`src/rtl/spi_flash_loader.sv`:
```
// spi_flash_loader: boot-time bitstream source for the eFPGA configuration port.
// Reads a length-prefixed image from SPI NOR flash with READ (0x03) in a single
// chip-select transaction and emits the payload as 32-bit word writes.
//
// state       | meaning
// ------------+----------------------------------------------------------
// ST_IDLE     | waiting for start_i; cs_o high, sck_o low
// ST_CS_SETUP | cs_o low, first command bit on pico_o, CLK_DIV cycles
// ST_CMD      | shifting out {8'h03, START_ADDR}, MSB first
// ST_LEN      | shifting in the 32-bit big-endian word count
// ST_DATA     | shifting in payload words, one strobe per word
// ST_CS_HOLD  | sck_o low for CLK_DIV cycles, then release cs_o and flag result
module spi_flash_loader #(
    parameter int unsigned CLK_DIV    = 2,
    parameter logic [23:0] START_ADDR = 24'h100000,
    parameter int unsigned MAX_WORDS  = 65536
) (
    input  logic        clk_i,
    input  logic        reset_i,
    input  logic        start_i,
    output logic        busy_o,
    output logic        done_o,
    output logic        error_o,
    output logic        sck_o,
    output logic        cs_o,
    output logic        pico_o,
    input  logic        poci_i,
    output logic [31:0] write_data_o,
    output logic        word_write_strobe_o
);

    localparam int          CNT_W    = $clog2(MAX_WORDS + 1);
    localparam logic [7:0]  DIV_LOAD = 8'(CLK_DIV - 1);
    localparam logic [31:0] CMD_WORD = {8'h03, START_ADDR};
    localparam logic [31:0] MAX_N    = 32'(MAX_WORDS);

    typedef enum logic [2:0] {
        ST_IDLE,
        ST_CS_SETUP,
        ST_CMD,
        ST_LEN,
        ST_DATA,
        ST_CS_HOLD
    } state_t;

    state_t           state;
    logic [7:0]       div_cnt;     // half-period down-counter
    logic [4:0]       bit_cnt;     // bits left in the current 32-bit field
    logic [30:0]      shift_out;   // command bits still to be sent after pico_o
    logic [30:0]      shift_in;    // bits of the current field received so far
    logic [CNT_W-1:0] words_left;
    logic             fail_flag;   // result reported when CS_HOLD completes

    logic             div_tc;
    logic             last_bit;
    logic [31:0]      shift_next;

    assign div_tc     = (div_cnt == 8'd0);
    assign last_bit   = (bit_cnt == 5'd0);
    // Field value including the bit captured at the end of the current high phase.
    assign shift_next = {shift_in, poci_i};

    // Sequencer: SCK generation, command shift-out, length/payload shift-in, flags.
    always_ff @(posedge clk_i) begin
        word_write_strobe_o <= 1'b0;
        if (reset_i) begin
            state        <= ST_IDLE;
            div_cnt      <= 8'd0;
            bit_cnt      <= 5'd0;
            shift_out    <= '0;
            shift_in     <= '0;
            words_left   <= '0;
            fail_flag    <= 1'b0;
            busy_o       <= 1'b0;
            done_o       <= 1'b0;
            error_o      <= 1'b0;
            sck_o        <= 1'b0;
            cs_o         <= 1'b1;
            pico_o       <= 1'b0;
            write_data_o <= 32'd0;
        end else begin
            case (state)
                ST_IDLE: begin
                    if (start_i) begin
                        done_o    <= 1'b0;
                        error_o   <= 1'b0;
                        busy_o    <= 1'b1;
                        cs_o      <= 1'b0;
                        sck_o     <= 1'b0;
                        pico_o    <= CMD_WORD[31];
                        shift_out <= CMD_WORD[30:0];
                        div_cnt   <= DIV_LOAD;
                        state     <= ST_CS_SETUP;
                    end
                end

                ST_CS_SETUP: begin
                    if (div_tc) begin
                        div_cnt <= DIV_LOAD;
                        bit_cnt <= 5'd31;
                        state   <= ST_CMD;
                    end else begin
                        div_cnt <= div_cnt - 8'd1;
                    end
                end

                ST_CMD, ST_LEN, ST_DATA: begin
                    if (!div_tc) begin
                        div_cnt <= div_cnt - 8'd1;
                    end else begin
                        div_cnt <= DIV_LOAD;
                        sck_o   <= ~sck_o;
                        // End of a high phase closes one bit: sample poci, advance pico.
                        if (sck_o) begin
                            bit_cnt   <= bit_cnt - 5'd1;
                            shift_in  <= shift_next[30:0];
                            shift_out <= {shift_out[29:0], 1'b0};
                            pico_o    <= (state == ST_CMD && !last_bit) ? shift_out[30] : 1'b0;
                            if (last_bit) begin
                                case (state)
                                    ST_CMD: begin
                                        state <= ST_LEN;
                                    end
                                    ST_LEN: begin
                                        if (shift_next == 32'd0) begin
                                            fail_flag <= 1'b0;
                                            state     <= ST_CS_HOLD;
                                        end else if (shift_next > MAX_N) begin
                                            fail_flag <= 1'b1;
                                            state     <= ST_CS_HOLD;
                                        end else begin
                                            words_left <= shift_next[CNT_W-1:0];
                                            state      <= ST_DATA;
                                        end
                                    end
                                    default: begin
                                        write_data_o        <= shift_next;
                                        word_write_strobe_o <= 1'b1;
                                        words_left          <= words_left - CNT_W'(1);
                                        if (words_left == CNT_W'(1)) begin
                                            fail_flag <= 1'b0;
                                            state     <= ST_CS_HOLD;
                                        end
                                    end
                                endcase
                            end
                        end
                    end
                end

                ST_CS_HOLD: begin
                    if (div_tc) begin
                        cs_o    <= 1'b1;
                        busy_o  <= 1'b0;
                        done_o  <= ~fail_flag;
                        error_o <= fail_flag;
                        state   <= ST_IDLE;
                    end else begin
                        div_cnt <= div_cnt - 8'd1;
                    end
                end

                default: begin
                    state <= ST_IDLE;
                end
            endcase
        end
    end

endmodule

```
`config.mk`:
```
export PLATFORM = ihp-sg13g2
export DESIGN_NAME = spi_flash_loader
export DESIGN_NICKNAME = d
export VERILOG_FILES = /design/src/rtl/spi_flash_loader.sv
export SDC_FILE = /design/constraint.sdc
export NUM_CORES = 1
export LEC_CHECK = 0
export BUFFER_PORTS_ARGS = -buffer_cell sg13g2_buf_2
export CORE_UTILIZATION = 35
export DETAILED_ROUTE_END_ITERATION = 10
export PLACE_DENSITY = 0.5
export REMOVE_ABC_BUFFERS = 1
export SLEW_MARGIN = 10
export SYNTH_ARGS = -nofsm -noshare
export SYNTH_HDL_FRONTEND = slang
export SYNTH_SLANG_ARGS = --single-unit
```
`constraint.sdc`:
```
create_clock -name clk_i -period 2.3 [get_ports clk_i]
set_input_delay 0.575 -clock clk_i [delete_from_list [all_inputs] [get_ports clk_i]]
set_output_delay 0.575 -clock clk_i [all_outputs]
set_load 0.03 [all_outputs]
```
# Word-level counts from Yosys, hierarchy flattened
# Cells that the tools add are included.
[op_classes]
order_cmp = 1
n_eq_ne = 17
n_addsub = 3
muxes = 47
bitwise_logic = 7
div_mod_pow = 0
n_shift = 0
reduce_logical = 25
mul = 0
[op_table]
columns = ["op", "n"]
rows = [
  ["2-to-1 mux 31 bit", 3],
  ["one-hot mux 31 bit (2 select lines)", 1],
  ["2-to-1 mux 17 bit", 2],
  ["one-hot mux 17 bit (2 select lines)", 1],
  ["greater-than comparator 32 x 17 -> 1 bit (second input constant)", 1],
  ["logical NOT 32 bit", 1],
  ["2-to-1 mux 8 bit", 3],
  ["one-hot mux 8 bit (3 select lines)", 1],
  ["2-to-1 mux 3 bit", 7],
  ["AND reduction 7 bit", 3],
  ["!= test 2 bit (second input constant)", 9],
  ["equality test 17 x 1 -> 1 bit (second input constant)", 1],
  ["subtractor 17 x 1 -> 17 bit (second input constant)", 1],
  ["2-to-1 mux 1 bit", 16],
  ["2-to-1 mux 5 bit", 3],
  ["one-hot mux 1 bit (2 select lines)", 7],
  ["one-hot mux 3 bit (4 select lines)", 1],
  ["AND reduction 3 bit", 4],
  ["one-hot mux 5 bit (2 select lines)", 1],
  ["logical NOT 8 bit", 1],
  ["AND reduction 4 bit", 2],
  ["nonzero test 2 bit", 4],
  ["subtractor 8 x 1 -> 8 bit (second input constant)", 1],
  ["NOT 1 bit", 7],
  ["17 further kinds", 19],
]
[totals]
in_bits = 4
ramBits = 0
reg_bits = 135
latchBits = 0
word_cells = 115
n_memories = 0
mem_bits_ro = 0

# Logic depth before layout (Yosys ltp)
# Gate-level depths: netlist of run 1.
[depth]
depth_word = 8
ltp_mapped = 12

# Worst setup path after synthesis of run 1
# Ideal clock, no wire load.
[synth_path]
path_type = "input port to flip-flop"
startpoint = "input port poci_i"
endpoint = "register words_left[11]"
path_stages = 8
setup_time_ns = 0.126
slack_ns = 0.630
arrival_ns = 1.544
path_buffers = 2
path_cell_list = "nor4_1 nand4_1 buf_1 xnor2_1 o21ai_1 buf_1 a221oi_1 nand3b_1"
[synth_between]
elab_chain_len = 3
elab_cells_between_ends = 5
cone_classes = "1 x order compare; 2 x eq/ne; 2 x reduce/logical"
[synth_lines]
columns = ["item", "line", "rtl"]
rows = [
  ["start: declaration", "27", "input logic poci_i,"],
  ["greater-than comparator 32 x 17 -> 1 bit / logical NOT 32 bit (equally long branches)", "128, 125", ""],
  ["!= test 2 bit (no source line)", "n/a", ""],
  ["AND reduction 7 bit (no source line) *", "n/a", ""],
  ["end signal: assignment", "132", "words_left <= shift_next[CNT_W-1:0];"],
  ["end signal: assignment", "139", "words_left <= words_left - CNT_W'(1);"],
  ["end: declaration", "51", "logic [CNT_W-1:0] words_left;"],
]
# Every way passes the cells marked *; elsewhere a longest branch is shown, timed or not.
# A chain may end at the register's enable or synchronous reset.

# Final worst setup path of run 1
[layout_path]
startpoint = "register state[0]"
endpoint = "register write_data_o[20]"
[layout_between]
elab_chain_len = 4
elab_cells_between_ends = 7
cone_classes = "3 x eq/ne; 1 x bitwise; 3 x reduce/logical"
[layout_lines]
columns = ["item", "line", "rtl"]
rows = [
  ["start: declaration", "46", "state_t state;"],
  ["start signal: assignment", "67", "state <= ST_IDLE;"],
  ["start signal: assignment", "93", "state <= ST_CS_SETUP;"],
  ["start signal: assignment", "101", "state <= ST_CMD;"],
  ["equality test 3 x 2 -> 1 bit", "82, 120", ""],
  ["OR reduction 2 bit (no source line)", "n/a", ""],
  ["NOT 1 bit (no source line)", "n/a", ""],
  ["AND reduction 5 bit (no source line) *", "n/a", ""],
  ["end signal: assignment", "137", "write_data_o <= shift_next;"],
  ["end: declaration", "28", "output logic [31:0] write_data_o,"],
]
# Marked as above.

==> results of run 1 <==
==> through the flow <==
stage / hold slack, ps / TNS, ps
4_1_cts: 288 / 0
3_5_place_dp: 281 / 0
2_1_floorplan: 265 / -12960
3_3_place_gp: 276 / 0
6_report: 283 / 0
5_1_grt: 301 / 0
==> worst max-delay path by stage <==
stage | from | endpoint | slack [ps] | depth (start not counted)
2_1_floorplan | state[2] | write_data_o[0] | -410 | 6
3_3_place_gp | poci_i | words_left[1] | 210 | 8
3_5_place_dp | poci_i | words_left[15] | 120 | 8
4_1_cts | state[0] | write_data_o[7] | 240 | 7
5_1_grt | state[0] | write_data_o[29] | 80 | 7
6_report | state[0] | write_data_o[20] | 330 | 7
==> final cells by class <==
type	count	area share
Clock inverter	13	0.00522
Tie cell	115	0.0616
Timing Repair Buffer	102	0.0628
Clock buffer	49	0.111
Inverter	14	0.00563
Sequential cell	115	0.416
Multi-Input combinational cell	500	0.338
==> worst max-delay path: stages (launching register included) <==
cell             delay [ps]
sg13g2_dfrbpq_1         220
sg13g2_or2_1            200
sg13g2_o21ai_1          340
sg13g2_nand3_1          220
sg13g2_nor4_2           450
sg13g2_buf_2            240
sg13g2_nand2_1           90
sg13g2_a21oi_1           80
==> layer usage <==
layer | wire (um) | vias to the layer above
Metal2 | 11200 | 2354
Metal1 | - | 2787
Metal3 | 9890 | 94
Metal4 | 653 | 0
Metal5 | 0 | -
==> flip-flops by register name (all words and copies together), names as in the netlist <==
name	flops
sck_o	1
shift_out	11
shift_in	31
done_o	1
pico_o	1
write_data_o	32
bit_cnt	5
busy_o	1
word_write_strobe_o	1
cs_o	1
state	3
error_o	1
words_left	17
fail_flag	1
div_cnt	8
==> power groups by stage <==
stage	clock network, W	logic [W]	registers [W]
floorplan	0	0.000531	0.00298
global placement	0	0.000754	0.00298
detailed placement	0	0.000758	0.00299
CTS	0.00293	0.000762	0.00297
global route	0.00303	0.000862	0.00298
finish	0.00288	0.000772	0.00296
==> logic make-up after synthesis <==
group / share of synthesized area
simple gates: 0.255
compound gates: 0.151
flops: 0.522
buf+inv: 0.0539
mux: 0.0118
xor+xnor: 0.00672
other cells: 0.000672
==> placed cells by master, fill, tap and decap left out, drive strengths merged, types with 4 or more instances in the layout <==
| cell | instances |
|---|---|
| nand2 | 153 |
| buf | 151 |
| dfrbpq | 115 |
| tiehi | 115 |
| a21oi | 95 |
| o21ai | 42 |
| nor2 | 40 |
| inv | 27 |
| nor3 | 25 |
| nand3 | 25 |
| nor4 | 23 |
| a21o | 13 |
| a22oi | 12 |
| nand2b | 10 |
| and3 | 9 |
| and2 | 7 |
| mux2 | 7 |
| nand4 | 6 |
| a221oi | 6 |
| nand3b | 5 |
| nor2b | 4 |
| or4 | 4 |
==> qor.log, run 1 <==
[power_and_ir_drop] P per Cell Area 489 mW/mm^2
[synthesis] leading post-synthesis cells by cell area sg13g2_dfrbpq_1 52%, sg13g2_nand2_1 10%, sg13g2_a21oi_1 8.0%
[min_path] hold path startpoint busy_o
[timing] post-layout minimum cycle time 1970 ps
[die] Core Region 0.0305 sq mm
[timing] fmax 507 MHz
[global_route] Most Used Layer, Global Route Metal2
[setup_path] worst-path maximum fanout 8
[synthesis] #FFs+latches synth 115
[die] num rows 46
[outcome] outcome finished, violations left
[clock_network] post-CTS clock slew at the launch and capture registers of the worst setup and hold paths 30 ps
[synthesis] most common library cells after synthesis 153 x sg13g2_nand2_1, 115 x sg13g2_dfrbpq_1, 95 x sg13g2_a21oi_1
[drt] remaining number of nets flagged by the antenna check after routing 0
[global_route] pin count of the biggest net entering global routing 17
[clock_network] hold buffers post-CTS 0
[timing] max_slew headroom 0.805
[global_route] Metal4 Track Usage GR 0.00120
[finish] storage element area 0.00563 sq mm
[run] number of max-cap violations 0
[min_path] worst min path class register to register
[timing] slew at the pin closest to its max-slew limit 488 ps
[placed_design] cell count after placement 846
[drt] overall via count from detail_route 5235
[global_route] Metal3 Use GR 0.112
[synthesis] Synth Instances 688
[die] Horiz. Die Dim 211 um
[finish] fraction of final layout cells with drive strength greater than 1 0.118
[clock_network] CTS root buf sg13g2_buf_8
[placed_design] HPWL reported at the end of detailed placement 16.3 mm
[drt] DR vias/cell 5.77
[drt] total wire length 21.7 mm
[timing] setup repair after global routing missed its margin no
[global_route] via count of the first global-routing pass 5391
[die] initial cell density of the core 0.354
[setup_path] crit path capture type register
[timing] final hold violations 0
[global_route] antenna violations before repair 0
[clock_network] clock buffers created by TritonCTS 49
[power_and_ir_drop] Int Power 0.00522 W
[power_and_ir_drop] static leakage power 1130 nW
[min_path] capture endpoint of the worst hold path busy_o
[timing] number of pins with negative max-slew slack in the final report 0
[clock_network] clock tree from TritonCTS built
[finish] number of non-filler instances in the completed layout 908
[clock_network] maximum level of the CTS H-tree 5
[setup_path] r2r worst-path depth 7
[clock_network] clock sink count 115
[synthesis] most common flop cell mapped by yosys sg13g2_dfrbpq_1
[finish] Layout Area Growth over Synthesis 25.4%
[finish] Final nets 901
[setup_path] capture instance of the worst register-to-register path write_data_o[20]
[power_and_ir_drop] total power consumption of the routed design 0.00662 W
[placed_design] Placed Instance Area 0.0120 sq mm
[power_and_ir_drop] part of the total power dissipated in sequential elements 0.448
[synthesis] sequential cell area fraction in the yosys report 0.522
[power_and_ir_drop] net switching share of the total power 0.211
[clock_network] clock insertion delay at the later pin of the skew report 370 ps
[global_route] first-pass GRT wire length 34.7 mm
[die] floorplan die height 211 um
[drt] 1st-pass router iterations 4
[placed_design] IO buf count 42
[setup_path] kind of start point of the critical path register
[power_and_ir_drop] combinational power share 0.117
[setup_path] critical path type register to register
[synthesis] average cell area after synthesis 15.7 sq um
[drt] drt first-iter violations 197
[timing] pins over their fanout limit 1
[power_and_ir_drop] worst IR drop on VDD 7.39 mV
[finish] # diodes 0
[setup_path] Worst Path Arrival 2210 ps
[synthesis] cell accounting for the most synthesized area sg13g2_dfrbpq_1
[synthesis] post-synthesis instance area 0.0108 sq mm
[synthesis] synthesis warning total 1
[setup_path] Reg2Reg Setup Slack 330 ps
[timing] Clock Skews 7.45 ps
[placed_design] placer congestion estimate 0.474
[synthesis] number of different library cells in the post-synthesis netlist 32
[finish] core utilization of the finished layout 0.445
[die] DIE AREA 0.0444 sq mm
[global_route] GR Util All Layers 0.0673
[power_and_ir_drop] proportion of power drawn by the clock network 0.435
[finish] post-route design area 0.0135 sq mm
[global_route] Metal2 track demand over resource in global routing 0.161
[synthesis] fraction of post-synthesis cell area in the top cell type by area 0.522
[die] number of tap cells inserted 0
[timing] ratio of final minimum period to clock period 0.857
[clock_network] post-CTS setup buffer count 0
[min_path] cell count of the worst hold path 2
[timing] setup-violating endpoint count in the final report 0
[placed_design] Place WS 124 ps
[finish] total area of multi-input combinational cells 0.00457 sq mm
[clock_network] Longest Clk Path Bufs 3
[global_route] sum of overflow across all layers after global routing 0
[synthesis] most frequent cell after synthesis sg13g2_nand2_1
[setup_path] Req. time, crit path 2540 ps
[clock_network] number of resized instances in the post-cts repair step 0
[power_and_ir_drop] P_sw 0.00139 W
[finish] # fillers 1861
[drt] remaining routing DRC violations 0
[timing] least setup slack across all paths after layout 329 ps
[setup_path] beginning of the worst register-to-register path state[0]
[die] top-level port count 43
[drt] wire length per cell after detailed routing 23.9 um
[outcome] failing checks fanout limit
Note: power is estimated with default switching activity, not from simulation.
==> run 2, diff against run 1 <==
--- a/config.mk
+++ b/config.mk
@@ -9,7 +9,6 @@
 export CORE_UTILIZATION = 35
 export DETAILED_ROUTE_END_ITERATION = 10
 export PLACE_DENSITY = 0.5
-export REMOVE_ABC_BUFFERS = 1
 export SLEW_MARGIN = 10
 export SYNTH_ARGS = -nofsm -noshare
 export SYNTH_HDL_FRONTEND = slang
==> qor.log, run 2 (same netlist as run 1, synthesis figures left out) <==
[die] initial cell density of the core 0.354 [unchanged]
[power_and_ir_drop] worst IR drop on VDD 6.52 mV [-12%]
[clock_network] maximum level of the CTS H-tree 5 [unchanged]
[clock_network] hold buffers post-CTS 0 [unchanged]
[placed_design] Placed Instance Area 0.0120 sq mm [about the same]
[finish] largest registers write_data_o: 32 flops, shift_in: 31 flops, words_left: 17 flops
[drt] remaining routing DRC violations 0 [unchanged]
[die] top-level port count 43 [unchanged]
[clock_network] clock insertion delay at the later pin of the skew report 370 ps [about the same]
[placed_design] placer congestion estimate 0.472 [-0.55%]
[min_path] worst min path class register to register
[drt] remaining number of nets flagged by the antenna check after routing 0 [unchanged]
[global_route] antenna violations before repair 0 [unchanged]
[drt] 1st-pass router iterations 4 [unchanged]
[timing] final hold violations 0 [unchanged]
[die] num rows 46 [unchanged]
[finish] register with the most flip-flops write_data_o
[clock_network] post-CTS setup buffer count 0 [unchanged]
[global_route] via count of the first global-routing pass 5475 [+1.6%]
[finish] Final nets 905 [+0.44%]
[timing] max_slew headroom 0.815 [+0.0101]
[outcome] failing checks fanout limit
[timing] slew at the pin closest to its max-slew limit 463 ps [-25.4 ps]
[timing] number of pins with negative max-slew slack in the final report 0 [unchanged]
[drt] wire length per cell after detailed routing 24.1 um [+1.1%]
[setup_path] crit path capture type register
[finish] most common cell after layout, fill and taps aside sg13g2_nand2_1
[setup_path] critical path type register to register
[finish] # fillers 1883 [+1.2%]
[timing] setup-violating endpoint count in the final report 0 [unchanged]
[die] Core Region 0.0305 sq mm [unchanged]
[global_route] sum of overflow across all layers after global routing 0 [unchanged]
[setup_path] Req. time, crit path 2540 ps [about the same]
[die] DIE AREA 0.0444 sq mm [unchanged]
[timing] Clock Skews 5.54 ps [-1.91 ps]
[placed_design] IO buf count 42 [unchanged]
[clock_network] clock sink count 115 [unchanged]
[timing] fmax 547 MHz [+7.7%]
[power_and_ir_drop] P per Cell Area 491 mW/mm^2 [+0.37%]
[setup_path] kind of start point of the critical path register
[clock_network] Longest Clk Path Bufs 3 [unchanged]
[clock_network] clock tree from TritonCTS built
[drt] total wire length 22.0 mm [+1.5%]
[power_and_ir_drop] static leakage power 1120 nW [-0.59%]
[outcome] outcome finished, violations left
[finish] fraction of final layout cells with drive strength greater than 1 0.113 [-0.00490]
[run] number of max-cap violations 0 [unchanged]
[clock_network] number of resized instances in the post-cts repair step 0 [unchanged]
[global_route] first-pass GRT wire length 35.5 mm [+2.3%]
[finish] # diodes 0 [unchanged]
[drt] overall via count from detail_route 5234 [-0.019%]
[timing] pins over their fanout limit 1 [unchanged]
[clock_network] clock buffers created by TritonCTS 49 [unchanged]
[clock_network] post-CTS clock slew at the launch and capture registers of the worst setup and hold paths 30 ps [about the same]
[drt] drt first-iter violations 268 [+36%]
[timing] setup repair after global routing missed its margin no
[setup_path] worst-path maximum fanout 8 [unchanged]
[timing] post-layout minimum cycle time 1830 ps [-142 ps]
[drt] DR vias/cell 5.74 [-0.46%]
[finish] post-route design area 0.0135 sq mm [about the same]
[placed_design] HPWL reported at the end of detailed placement 16.5 mm [+1.3%]
[global_route] pin count of the biggest net entering global routing 17 [unchanged]
[finish] Layout Area Growth over Synthesis 25.5% [about the same]
[finish] commonest cells after routing, fill and taps aside 153 x sg13g2_nand2_1, 115 x sg13g2_dfrbpq_1, 115 x sg13g2_tiehi
[global_route] GR Util All Layers 0.0683 [+0.000983]
[die] number of tap cells inserted 0 [unchanged]
[clock_network] CTS root buf sg13g2_buf_8
[die] floorplan die height 211 um [unchanged]
[finish] core utilization of the finished layout 0.445 [about the same]
[finish] flip-flop count of the largest register, all copies and words added 32 [unchanged]
[setup_path] Worst Path Arrival 2070 ps [-140 ps]
[timing] sum of negative setup slack 0 ps [unchanged]
[timing] ratio of final minimum period to clock period 0.795 [-0.0616]
[die] Horiz. Die Dim 211 um [unchanged]
[run 2: changes by cell type in the layout (fill, tap and decap cells not counted)]
cell          previous run  this run
sg13g2_buf_2            49        48
sg13g2_buf_4             3         0
sg13g2_buf_1            50        58
[run 2: where the power goes]
part           total, W  switching [W]  internal, W
clock network   0.00290       0.000822      0.00207
registers       0.00296      0.0000789      0.00288
logic          0.000794       0.000511     0.000282
[run 2: metrics by stage]
step,total power [W],std cells,setup slack (ps),hold WS (ps)
floorplan,0.00360,802,630,265
global placement,0.00376,850,313,279
detailed placement,0.00375,850,274,285
CTS,0.00668,912,470,295
global route,0.00690,912,311,304
finish,0.00665,912,470,290
[run 2: routing by layer]
layer | global-route usage | routed length [um] | vias to the layer above
Metal3 | 0.105 | 9410 | 60
Metal5 | 0 | 0 | -
Metal2 | 0.175 | 12300 | 2379
Metal4 | 0 | 336 | 0
Metal1 | - | - | 2795
[run 2: worst max-delay path, cell delays in order (launching register included)]
cell and delay (ps):
sg13g2_dfrbpq_1 210, sg13g2_or2_1 190, sg13g2_o21ai_1 130, sg13g2_buf_1 160, sg13g2_nand3_1 170, sg13g2_nor4_2 430
sg13g2_buf_2 240, sg13g2_nand2_1 90, sg13g2_a21oi_1 80
[run 2: worst paths after layout]
path / start / slack, ps / cells past startpoint / to
setup / recovery: state[1] / 470 / 8 / write_data_o[1]
hold / removal: write_data_o[4] / 290 / 2 / write_data_o[4]
setup reg to reg: state[1] / 470 / 8 / write_data_o[1]
hold reg to reg: write_data_o[4] / 290 / 2 / write_data_o[4]
[run 2: layout make-up]
class | count | area [sq um] | area share
clock inverters | 13 | 70.8 | 0.00522
inverters | 14 | 76.2 | 0.00562
tie cells | 115 | 835 | 0.0616
multi-input cells | 500 | 4570 | 0.338
repair buffers | 106 | 856 | 0.0632
flip-flops and latches | 115 | 5630 | 0.416
clock buffers | 49 | 1500 | 0.111
==> run 3, diff against run 2 <==
==> constraint.sdc (replaced) <==
create_clock -name clk_i -period 1.8 [get_ports clk_i]
set_input_delay 0.45 -clock clk_i [delete_from_list [all_inputs] [get_ports clk_i]]
set_output_delay 0.45 -clock clk_i [all_outputs]
set_load 0.03 [all_outputs]
==> qor.log, run 3 (same netlist as run 1, synthesis figures left out) <==
[global_route] antenna violations before repair 0 [unchanged]
[finish] Final nets 922 [+1.9%]
[finish] storage element area 0.00563 sq mm [unchanged]
[finish] fraction of final layout cells with drive strength greater than 1 0.121 [+0.00762]
[drt] drt first-iter violations 238 [-11%]
[placed_design] IO buf count 42 [unchanged]
[global_route] GR Util All Layers 0.0697 [+0.00146]
[finish] flip-flop count of the largest register, all copies and words added 32 [unchanged]
[finish] # diodes 0 [unchanged]
[global_route] pin count of the biggest net entering global routing 17 [unchanged]
[die] initial cell density of the core 0.354 [unchanged]
[run] number of max-cap violations 0 [unchanged]
[drt] overall via count from detail_route 5384 [+2.9%]
[die] number of tap cells inserted 0 [unchanged]
[timing] fmax 610 MHz [+12%]
[die] top-level port count 43 [unchanged]
[finish] post-route design area 0.0137 sq mm [+1.2%]
[die] num rows 46 [unchanged]
[timing] ratio of final minimum period to clock period 0.910 [+0.115]
[placed_design] Placed Instance Area 0.0121 sq mm [+1.3%]
[setup_path] critical path type register to register
[clock_network] Longest Clk Path Bufs 3 [unchanged]
[finish] # fillers 1889 [+0.32%]
[drt] DR vias/cell 5.80 [+0.98%]
[clock_network] maximum level of the CTS H-tree 5 [unchanged]
[placed_design] HPWL reported at the end of detailed placement 16.7 mm [+1.1%]
[clock_network] post-CTS clock slew at the launch and capture registers of the worst setup and hold paths 20 ps [about the same]
[timing] slew at the pin closest to its max-slew limit 354 ps [-109 ps]
[die] Core Region 0.0305 sq mm [unchanged]
[setup_path] worst-path maximum fanout 7 [-1]
[finish] total area of multi-input combinational cells 0.00457 sq mm [unchanged]
[finish] largest registers write_data_o: 32 flops, shift_in: 31 flops, words_left: 17 flops
[power_and_ir_drop] static leakage power 1110 nW [-0.76%]
[die] DIE AREA 0.0444 sq mm [unchanged]
[finish] register with the most flip-flops write_data_o
[setup_path] crit path capture type register
[clock_network] clock sink count 115 [unchanged]
[clock_network] clock insertion delay at the later pin of the skew report 370 ps [about the same]
[global_route] first-pass GRT wire length 36.0 mm [+1.4%]
[drt] wire length per cell after detailed routing 24.2 um [+0.19%]
[power_and_ir_drop] worst IR drop on VDD 11.2 mV [+71%]
[drt] 1st-pass router iterations 4 [unchanged]
[die] Horiz. Die Dim 211 um [unchanged]
[global_route] sum of overflow across all layers after global routing 0 [unchanged]
[clock_network] CTS root buf sg13g2_buf_8
[drt] remaining number of nets flagged by the antenna check after routing 0 [unchanged]
[placed_design] placer congestion estimate 0.478 [+1.3%]
[power_and_ir_drop] P per Cell Area 620 mW/mm^2 [+26%]
[die] floorplan die height 211 um [unchanged]
[setup_path] Req. time, crit path 2040 ps [-500 ps]
[min_path] worst min path class input port to register
[clock_network] clock buffers created by TritonCTS 49 [unchanged]
[outcome] failing checks fanout limit
[drt] remaining routing DRC violations 0 [unchanged]
[outcome] outcome finished, violations left
[finish] commonest cells after routing, fill and taps aside 153 x sg13g2_nand2_1, 115 x sg13g2_dfrbpq_1, 115 x sg13g2_tiehi
[timing] pins over their fanout limit 1 [unchanged]
[global_route] via count of the first global-routing pass 5669 [+3.5%]
[setup_path] Worst Path Arrival 1880 ps [-190 ps]
[timing] max_slew headroom 0.859 [+0.0434]
[finish] most common cell after layout, fill and taps aside sg13g2_nand2_1
[timing] number of pins with negative max-slew slack in the final report 0 [unchanged]
[timing] final hold violations 0 [unchanged]
[finish] Layout Area Growth over Synthesis 27.0%
[finish] core utilization of the finished layout 0.450 [+0.00536]
[timing] post-layout minimum cycle time 1640 ps [-191 ps]
[timing] Clock Skews 7.51 ps [+1.96 ps]
[clock_network] clock tree from TritonCTS built
[clock_network] hold buffers post-CTS 0 [unchanged]
[setup_path] kind of start point of the critical path register
[drt] total wire length 22.5 mm [+2.1%]
[timing] setup-violating endpoint count in the final report 0 [unchanged]
[run 3: changes by cell type in the layout (fill, tap and decap cells not counted)]
| cell | change |
|---|---|
| sg13g2_buf_8 | +1 |
| sg13g2_buf_2 | +5 |
| sg13g2_buf_4 | +2 |
| sg13g2_and3_1 | -1 |
| sg13g2_buf_1 | +9 |
| sg13g2_and3_2 | +1 |
[run 3: metrics by stage]
stage | total power (W) | setup slack (ps) | instances | TNS, ps | hold slack (ps)
2_1_floorplan | 0.00460 | 255 | 802 | 0 | 265
3_3_place_gp | 0.00481 | 74.5 | 866 | 0 | 279
3_5_place_dp | 0.00481 | -11.3 | 866 | -13.3 | 280
4_1_cts | 0.00854 | 100 | 928 | 0 | 251
5_1_grt | 0.00884 | -10.2 | 929 | -10.2 | 252
6_report | 0.00850 | 162 | 929 | 0 | 260
[run 3: cell type report]
cell class              count  share of cell area
multi-input cells         500               0.334
flip-flops and latches    115               0.411
repair buffers            123              0.0744
tie cells                 115              0.0609
clock buffers              49               0.110
clock inverters            13             0.00516
inverters                  14             0.00556
[run 3: worst paths after layout]
check                           cells past startpoint  slack, ps       start       endpoint
worst min register to register                      2        280      busy_o         busy_o
worst max register to register                      8        160  div_cnt[2]  words_left[7]
worst max-delay path                                8        160  div_cnt[2]  words_left[7]
worst min-delay path                                2        260     reset_i        error_o
[run 3: per-layer routing]
metal / GRT usage / vias to the layer above / wire, um
Metal4: 0.00210 / 4 / 777
Metal3: 0.110 / 131 / 9800
Metal5: 0 / - / 31
Metal1: - / 2823 / -
Metal2: 0.173 / 2426 / 11900
[run 3: timing repair]
action | 4_1_cts | 5_1_grt
setup buffers | 0 | 1
gates resized for setup | 0 | 1
endpoints found under the setup margin | 0 | 6
[run 3: report_power, final]
part           total (W)  internal (W)  switching [W]
registers        0.00378       0.00368       0.000104
clock network    0.00370       0.00265        0.00105
logic            0.00102      0.000374       0.000643
total            0.00850       0.00670        0.00179
[run 3: critical path: stages (launching register included)]
cell,delay (ps)
sg13g2_dfrbpq_1,220
sg13g2_nor4_2,240
sg13g2_and2_1,200
sg13g2_buf_1,170
sg13g2_and3_2,230
sg13g2_buf_1,170
sg13g2_a21oi_1,90
sg13g2_a221oi_1,110
sg13g2_o21ai_1,80
